**src/rtl/spike_pkg.sv**
```systemverilog
// Shared types and helpers for the spike encode/decode blocks.
`default_nettype none

package spike_pkg;

  typedef enum logic [0:0] {
    DEC_IDLE  = 1'b0,
    DEC_COUNT = 1'b1
  } dec_state_e;

  localparam int DEF_WINDOW_LEN = 16;
  localparam int WIN_W          = $clog2(DEF_WINDOW_LEN);

  // Increment that sticks at max_val instead of wrapping.
  function automatic logic [31:0] sat_inc(input logic [31:0] val, input logic [31:0] max_val);
    return (val >= max_val) ? max_val : val + 32'd1;
  endfunction

endpackage

`default_nettype wire

```
**src/rtl/spike_out_reg.sv**
```systemverilog
// spike_out_reg: valid/ready output register with sticky overrun flag.
`default_nettype none

module spike_out_reg #(
  parameter int DATA_W = 8
) (
  input  logic              clk_i,
  input  logic              rst_i,
  input  logic              load_i,
  input  logic [DATA_W-1:0] data_i,
  input  logic              ready_i,
  input  logic              clr_i,
  output logic [DATA_W-1:0] data_o,
  output logic              valid_o,
  output logic              overrun_o
);

  logic [DATA_W-1:0] data_q;
  logic              valid_q;
  logic              ovr_q;
  logic              ovr_set;

  // A load into a register that the consumer is taking this edge is not an overrun.
  assign ovr_set = load_i && valid_q && !ready_i;

  always_ff @(posedge clk_i or posedge rst_i) begin
    if (rst_i) begin
      data_q  <= '0;
      valid_q <= 1'b0;
      ovr_q   <= 1'b0;
    end else begin
      if (load_i) begin
        data_q  <= data_i;
        valid_q <= 1'b1;
      end else if (valid_q && ready_i) begin
        valid_q <= 1'b0;
      end

      if (ovr_set) begin
        ovr_q <= 1'b1;
      end else if (clr_i) begin
        ovr_q <= 1'b0;
      end
    end
  end

  assign data_o    = data_q;
  assign valid_o   = valid_q;
  assign overrun_o = ovr_q;

endmodule

`default_nettype wire

```
**src/rtl/spike_rate_decoder.sv**
```systemverilog
// spike_rate_decoder: counts spikes per WINDOW_LEN-cycle window and presents the rate.
// Optional smoothing of the reported rate is enabled with SPIKE_DEC_EMA_EN.
`default_nettype none

module spike_rate_decoder
  import spike_pkg::*;
#(
  parameter int WINDOW_LEN = 16,
  parameter int CNT_W      = 8,
  parameter int EMA_SHIFT  = 2
) (
  input  logic             clk_i,
  input  logic             rst_i,
  input  logic             en_i,
  input  logic             spike_i,
  output logic [CNT_W-1:0] rate_o,
  output logic             valid_o,
  input  logic             ready_i,
  output logic             overrun_o,
  input  logic             clr_ovr_i,
  output logic             win_last_o
);

  localparam int WCNT_W = (WINDOW_LEN == DEF_WINDOW_LEN) ? WIN_W : $clog2(WINDOW_LEN);
  localparam logic [WCNT_W-1:0] WIN_LAST = WCNT_W'(WINDOW_LEN - 1);
  localparam logic [31:0]       CNT_MAX  = 32'((64'd1 << CNT_W) - 64'd1);

  if (WINDOW_LEN < 2 || WINDOW_LEN > 65535 || EMA_SHIFT < 1 || EMA_SHIFT >= CNT_W) begin : g_param_check
    $error("spike_rate_decoder: parameter out of legal range");
  end

  dec_state_e        state_q;
  logic [WCNT_W-1:0] win_cnt_q, win_cnt_d;
  logic [CNT_W-1:0]  spike_cnt_q, spike_cnt_d;
  logic [CNT_W-1:0]  cnt_final;
  logic [CNT_W-1:0]  load_data;
  logic              win_end;
  logic              load;

  assign win_end    = (state_q == DEC_COUNT) && (win_cnt_q == WIN_LAST);
  assign win_last_o = win_end;
  // Count including the current cycle's spike, so the last-cycle spike joins its window.
  assign cnt_final  = spike_i ? CNT_W'(sat_inc(32'(spike_cnt_q), CNT_MAX)) : spike_cnt_q;
  assign load       = en_i && win_end;

  always_comb begin
    win_cnt_d   = win_cnt_q + WCNT_W'(1);
    spike_cnt_d = cnt_final;
    if (!en_i || win_end) begin
      win_cnt_d   = '0;
      spike_cnt_d = '0;
    end
  end

  // In IDLE both counters sit at 0, so the enabling cycle behaves as window cycle 0.
  always_ff @(posedge clk_i or posedge rst_i) begin
    if (rst_i) begin
      state_q     <= DEC_IDLE;
      win_cnt_q   <= '0;
      spike_cnt_q <= '0;
    end else begin
      case (state_q)
        DEC_IDLE:  state_q <= en_i ? DEC_COUNT : DEC_IDLE;
        DEC_COUNT: state_q <= en_i ? DEC_COUNT : DEC_IDLE;
        default:   state_q <= DEC_IDLE;
      endcase
      win_cnt_q   <= win_cnt_d;
      spike_cnt_q <= spike_cnt_d;
    end
  end

`ifdef SPIKE_DEC_EMA_EN
  localparam int EW = CNT_W + 2;
  localparam logic signed [EW-1:0] EMA_MAX = EW'((1 << CNT_W) - 1);

  logic [CNT_W-1:0]       ema_q;
  logic [CNT_W-1:0]       ema_next;
  logic signed [EW-1:0]   ema_diff;
  logic signed [EW-1:0]   ema_sum;

  always_comb begin
    ema_diff = $signed({2'b00, cnt_final}) - $signed({2'b00, ema_q});
    ema_sum  = $signed({2'b00, ema_q}) + (ema_diff >>> EMA_SHIFT);
    if (ema_sum < 0) begin
      ema_next = '0;
    end else if (ema_sum > EMA_MAX) begin
      ema_next = EMA_MAX[CNT_W-1:0];
    end else begin
      ema_next = ema_sum[CNT_W-1:0];
    end
  end

  // Smoothing history survives early disable; only reset clears it.
  always_ff @(posedge clk_i or posedge rst_i) begin
    if (rst_i) begin
      ema_q <= '0;
    end else if (load) begin
      ema_q <= ema_next;
    end
  end

  assign load_data = ema_next;
`else
  assign load_data = cnt_final;
`endif

  spike_out_reg #(
    .DATA_W (CNT_W)
  ) u_out_reg (
    .clk_i     (clk_i),
    .rst_i     (rst_i),
    .load_i    (load),
    .data_i    (load_data),
    .ready_i   (ready_i),
    .clr_i     (clr_ovr_i),
    .data_o    (rate_o),
    .valid_o   (valid_o),
    .overrun_o (overrun_o)
  );

endmodule

`default_nettype wire

```
**config.mk**
```make
export PLATFORM = ihp-sg13g2
export DESIGN_NAME = spike_rate_decoder
export DESIGN_NICKNAME = d
export VERILOG_FILES = /design/src/rtl/spike_pkg.sv /design/src/rtl/spike_out_reg.sv /design/src/rtl/spike_rate_decoder.sv
export SDC_FILE = /design/constraint.sdc
export NUM_CORES = 1
export LEC_CHECK = 0
export BUFFER_PORTS_ARGS = -buffer_cell sg13g2_buf_2
export CELL_PAD_IN_SITES_DETAIL_PLACEMENT = 0
export CELL_PAD_IN_SITES_GLOBAL_PLACEMENT = 2
export CORE_MARGIN = 17
export CORE_UTILIZATION = 38
export CTS_BUF_LIST = sg13g2_buf_16
export CTS_CLUSTER_SIZE = 8
export DETAILED_ROUTE_END_ITERATION = 8
export GPL_TIMING_DRIVEN = 0
export PLACE_DENSITY_LB_ADDON = 0.3
export SETUP_SLACK_MARGIN = 0.2
export SLEW_MARGIN = 30
export SYNTH_ARGS = -nofsm -noshare
export SYNTH_HDL_FRONTEND = slang
export SYNTH_SLANG_ARGS = --single-unit
```
**constraint.sdc**
```tcl
create_clock -name clk_i -period 1.1 [get_ports clk_i]
set_clock_uncertainty 0.05 [all_clocks]
set_input_delay 0.055 -clock clk_i [delete_from_list [all_inputs] [get_ports clk_i]]
set_output_delay 0.055 -clock clk_i [all_outputs]
set_load 0.02 [all_outputs]
```
==> flow_summary.yaml, run 1 <==
die:
  rows: 17
  start_util_pct: 41.6
  dieArea_sq_um: 10800
  io_pins: 17
  dieHeight_um: 104
  tap_cells: 0
  die_x_um: 104
  core_area_sq_um: 4440
detailed_routing:
  wl_metal3_mm: 1.30
  firstDrtPassIters: 4
  antenna_left: 0
  wire_per_inst_um: 21.5
  metal2Wirelength_mm: 1.78
  drcViolationCount: 0
  wl_mm: 3.14
  via_per_inst: 5.62
  drt_iter0_drc: 35
  vias: 820
  wl_metal4_um: 61
run_status:
  status: "finished, final reports clean"
timing:
  rsz0062_at_grt: "true"
  hold_violations: 0
  layout_worst_path_cycle_share_pct: 91.0
  drv_slew: 0
  worst_hold_slack_ps: 59.5
  setup_tns_ps: 0
  finalSetupViolations: 0
  slew_headroom_pct: 90.7
  fmax_ghz: 0.999
  finalCriticalPeriod_ps: 1000
  worst_pin_slew_ps: 233
  drv_fanout: 0
grt:
  grt_pass1_wl_mm: 5.13
  first_global_vias: 814
  antenna_found_initial: 0
  grt_max_degree: 9
  grt.overflow.total: 0
  track_usage_pct: 4.52
yosys:
  yosys.cell_count.top_type: "dfrbpq_1"
  synth_common_cells: "dfrbpq_1 (23), nand2_1 (10), o21ai_1 (8), nor2_1 (7), a21oi_1 (6)"
  synth.avg_cell_area_sq_um: 19.7
  netlist_area_sq_um: 1850
  yosys_warnings: 1
  synth_comb_area_leader: "simple AND/OR/NAND/NOR gates"
  synth_xor_area_share_pct: 2.36
  synth-simple-area-share_pct: 21.4
  synth_nets: 100
  synthTopCellsByArea: "dfrbpq_1 (61%), nand2_1 (3.9%), o21ai_1 (3.9%)"
  ys_ff_latch: 23
  ys.flop_type: "dfrbpq_1"
  synth_top_area_cell: "dfrbpq_1"
  synth_cell_types: 22
  ys_seq_area_share_pct: 60.9
  syn_inst: 94
  synth_compound_area_share_pct: 6.87
  synth_mux_area_share_pct: 5.20
  yosys.area.top_type_share_pct: 60.9
clock_network:
  htreeDepth: 2
  clkSlewWorstSetupHoldPaths_ps: 20
  ctsRootBufferMaster: "buf_16"
  cts_sinks: 23
  clock_latency_ps: 130
  clockBufferDepth: 2
  cts_hold_buf: 0
  cts_buffers: 5
  cts_tree: "built"
critical_path:
  crit_type: "flop to flop"
  crit_path_end_kind: "flop"
  worst-endpoint-arrival_ps: 960
  cp-start-kind: "flop"
  path_max_fanout: 4
  cp.required_ps: 1060
power:
  power.density_nw_per_um2: 831
  p_leak_nw: 135
  ir_drop_mv: 11.3
placed_design:
  portBuffers: 16
  place_area_sq_um: 2040
  place_hpwl_mm: 2.15
  placedCellCount: 116
  gp_congestion: 0.477
finish:
  nets: 151
  area_growth_pct: 39.1
  fin_cells: 146
  antennaDiodeCount: 0
  fin_area_sq_um: 2570
  drive_gt1_share_pct: 36.3
flow_run:
  drv_cap: 0
worst_hold_path:
  hold_class: "input port to flop"
==> where the power goes <==
| group | internal (W) | switching (W) | total, W |
|---|---|---|---|
| sequential | 0.00116 | 0.00000534 | 0.00116 |
| clock | 0.000669 | 0.000245 | 0.000914 |
| combinational | 0.0000257 | 0.0000354 | 0.0000611 |
| total | 0.00185 | 0.000285 | 0.00214 |
==> sequential cells by signal, indices dropped and copies added (netlist names) <==
name	flops
u_out_reg.data_o	8
win_cnt_q	4
spike_cnt_q	8
u_out_reg.valid_o	1
u_out_reg.overrun_o	1
state_q	1
==> path summary, 6_finish.rpt <==
kind	end	from	slack, ps	depth (start not counted)
max in group asynchronous	u_out_reg.data_o[5]	rst_i	450	4
max reg2reg	u_out_reg.data_o[2]	win_cnt_q[0]	100	6
min	u_out_reg.overrun_o	clr_ovr_i	60	3
min reg2reg	u_out_reg.overrun_o	u_out_reg.overrun_o	240	2
min in group asynchronous	spike_cnt_q[3]	rst_i	250	3
max	u_out_reg.data_o[2]	win_cnt_q[0]	100	6
==> per-stage QoR <==
step | setup WS [ps] | power (W) | utilization [%]
after global routing | 28.4 | 0.00219 | 57.9
after floorplan | 163 | 0.00119 | -
after detailed placement | -16.3 | 0.00121 | 46.0
after CTS | 122 | 0.00214 | 56.5
after global placement | 105 | 0.00121 | 45.0
final | 99.3 | 0.00214 | 57.9
==> layer usage <==
metal,GRT usage (%),part of all wire [%]
Metal5,0,0
Metal2,12.3,57
Metal4,0,1.9
Metal3,6.52,41
==> cell families after synthesis <==
| logic type | Yosys count |
|---|---|
| DFF | 23 |
| buffers and inverters | 6 |
| muxes | 5 |
| xor gates and xnor gates | 3 |
| and+or+nand+nor | 43 |
| AOI/OAI and AO/OA | 14 |
==> cell type report <==
class / count / area (sq um)
Sequential cell: 23 / 1140
Multi-Input combinational cell: 65 / 699
Clock buffer: 5 / 227
Timing Repair Buffer: 44 / 430
Clock inverter: 3 / 16.3
Buffer: 2 / 38.1
Fill cell: 240 / 1870
Inverter: 4 / 21.8
==> placed cells by master (no fill, tap or decap), types with 3 or more instances in the layout <==
| master | n |
|---|---|
| buf_2 | 22 |
| buf_1 | 19 |
| dfrbpq_1 | 16 |
| o21ai_1 | 8 |
| nand2_1 | 7 |
| inv_1 | 7 |
| dfrbpq_2 | 7 |
| buf_16 | 6 |
| nand4_1 | 4 |
| and2_1 | 4 |
| a21oi_1 | 4 |
| nor2_2 | 4 |
| nand2b_1 | 4 |
| buf_8 | 3 |
| nor2_1 | 3 |
| nand2_2 | 3 |
| mux2_2 | 3 |
| nor2b_1 | 3 |
| and3_1 | 3 |
==> worst max-delay path, stage by stage, from the launching register on <==
cell	delay, ps
dfrbpq_2	180
and3_2	150
nand4_1	100
buf_4	120
buf_1	80
buf_8	80
mux2_2	130
==> what timing repair did <==
item                       in CTS  in global routing
setup buffers                  18                  4
resized for setup              18                  8
pin swaps                       9                  5
setup endpoints to repair      17                 20
Note: power is estimated with default switching activity, not from simulation.
==> run 2, diff against run 1 <==
--- a/config.mk
+++ b/config.mk
@@ -15,6 +15,7 @@
 export DETAILED_ROUTE_END_ITERATION = 8
 export GPL_TIMING_DRIVEN = 0
 export PLACE_DENSITY_LB_ADDON = 0.3
+export RECOVER_POWER = 25
 export SETUP_SLACK_MARGIN = 0.2
 export SLEW_MARGIN = 30
 export SYNTH_ARGS = -nofsm -noshare
==> run 2 against run 1 <==
- non-clock buffer count did not move
- global-route usage did not move
- worst setup slack barely moved
- combinational power fell by 0.7%
- first-iteration DRC count fell by 23%
- largest power group unchanged
==> flow_summary.yaml, run 2 (synthesized netlist as in run 1, its figures left out) <==
run_status:
  status: "finished, final reports clean"
placed_design:
  portBuffers: 16
  place_ws_ps: -16.3
  place_hpwl_mm: 2.15
  gp_congestion: 0.477
critical_path:
  reg2reg_depth: 7
  path_max_fanout: 3
  crit_type: "flop to flop"
  r2r_start: "spike_cnt_q[0]"
  crit_path_end_kind: "flop"
  worst-endpoint-arrival_ps: 960
  crit_end: "u_out_reg.data_o[4]"
  rr_endpoint: "u_out_reg.data_o[4]"
  cp.required_ps: 1060
  r2r_slack_ps: 100
  cp-start-kind: "flop"
  critPathLaunch: "spike_cnt_q[0]"
power:
  p_leak_nw: 136
  p_total_w: 0.00214
  ir_drop_mv: 11.3
  power.density_nw_per_um2: 837
die:
  die_x_um: 104
  rows: 17
  dieHeight_um: 104
  tap_cells: 0
  dieArea_sq_um: 10800
  core_area_sq_um: 4440
  io_pins: 17
  start_util_pct: 41.6
clock_network:
  cts_buffers: 5
  clkSlewWorstSetupHoldPaths_ps: 20
  ctsRootBufferMaster: "buf_16"
  htreeDepth: 2
  cts_sinks: 23
  clockBufferDepth: 2
  cts_tree: "built"
  clock_latency_ps: 130
finish:
  fin_util_pct: 57.5
  fillers: 242
  mostFrequentLayoutCell: "buf_1"
  antennaDiodeCount: 0
  nets: 151
  drive_gt1_share_pct: 29.5
  layout_common_cells: "buf_1 (29), dfrbpq_1 (16), buf_2 (12)"
  area_growth_pct: 38.1
grt:
  grt.overflow.total: 0
  grt_max_degree: 9
  grt_pass1_wl_mm: 5.13
  track_usage_pct: 4.52
  antenna_found_initial: 0
  first_global_vias: 814
worst_hold_path:
  hold_class: "input port to flop"
timing:
  layout_worst_path_cycle_share_pct: 91.0
  drv_fanout: 0
  hold_violations: 0
  finalCriticalPeriod_ps: 1000
  drv_slew: 0
  slew_headroom_pct: 90.5
  worst_pin_slew_ps: 239
  finalSetupViolations: 0
  rsz0062_at_grt: "true"
  layout_setup_ws_ps: 99.0
  fmax_ghz: 0.999
detailed_routing:
  wire_per_inst_um: 21.4
  drt_iter0_drc: 27
  firstDrtPassIters: 4
  drcViolationCount: 0
  via_per_inst: 5.55
  antenna_left: 0
  vias: 810
  wl_mm: 3.13
flow_run:
  drv_cap: 0
==> run 2: cell types whose count changed in the layout (fill, tap and decap cells not counted) <==
cell	before	now
buf_1	19	29
buf_2	22	12
==> run 2: per-layer routing <==
layer	wire length (um)	vias up	GRT usage [%]
Metal3	1310	10	6.52
Metal1	-	447	-
Metal5	0	-	0
Metal2	1760	353	12.3
Metal4	61	0	0
==> run 2: how the worst min path moves through the flow <==
stage	from	to	slack [ps]	cells past startpoint
after detailed placement	clr_ovr_i	u_out_reg.overrun_o	200	3
after global routing	clr_ovr_i	u_out_reg.overrun_o	60	3
after floorplan	en_i	state_q	40	0
after global placement	en_i	state_q	150	1
final	clr_ovr_i	u_out_reg.overrun_o	60	3
after CTS	clr_ovr_i	u_out_reg.overrun_o	50	3
==> run 2: final cells by class <==
cell class	count	area, sq um	area share [%]
Clock buffer	5	227	8.88
Clock inverter	3	16.3	0.640
Multi-Input combinational cell	65	699	27.4
Timing Repair Buffer	44	412	16.1
Sequential cell	23	1140	44.6
Buffer	2	38.1	1.49
Inverter	4	21.8	0.853
==> run 2: critical path, stage by stage (launching register included) <==
cell and delay (ps):
dfrbpq_2 180, and3_2 160, buf_1 70, buf_1 60, buf_1 60, nand4_1 100, o21ai_1 100, o21ai_1 100
==> run 2: through the flow <==
stage	area [sq um]	setup TNS, ps	cells	hold slack (ps)
finish	2550	0	146	58.8
CTS	2510	0	142	50.8
global placement	2000	0	110	151
detailed placement	2040	-24.9	116	205
floorplan	1850	0	94	37.2
global route	2550	0	146	58.0
==> run 2: repair_timing <==
action                                  in CTS  in global routing
resized for setup                           18                  8
endpoints found under the setup margin      17                 20
setup buffers                               18                  4
pin swaps                                    9                  5
hold buffers                                 0                  0
cloned                                       0                  0
==> run 2: power by group <==
group | internal [W] | total, W | switching [W]
registers | 0.00116 | 0.00116 | 0.00000536
logic | 0.0000253 | 0.0000607 | 0.0000354
clock network | 0.000669 | 0.000914 | 0.000245
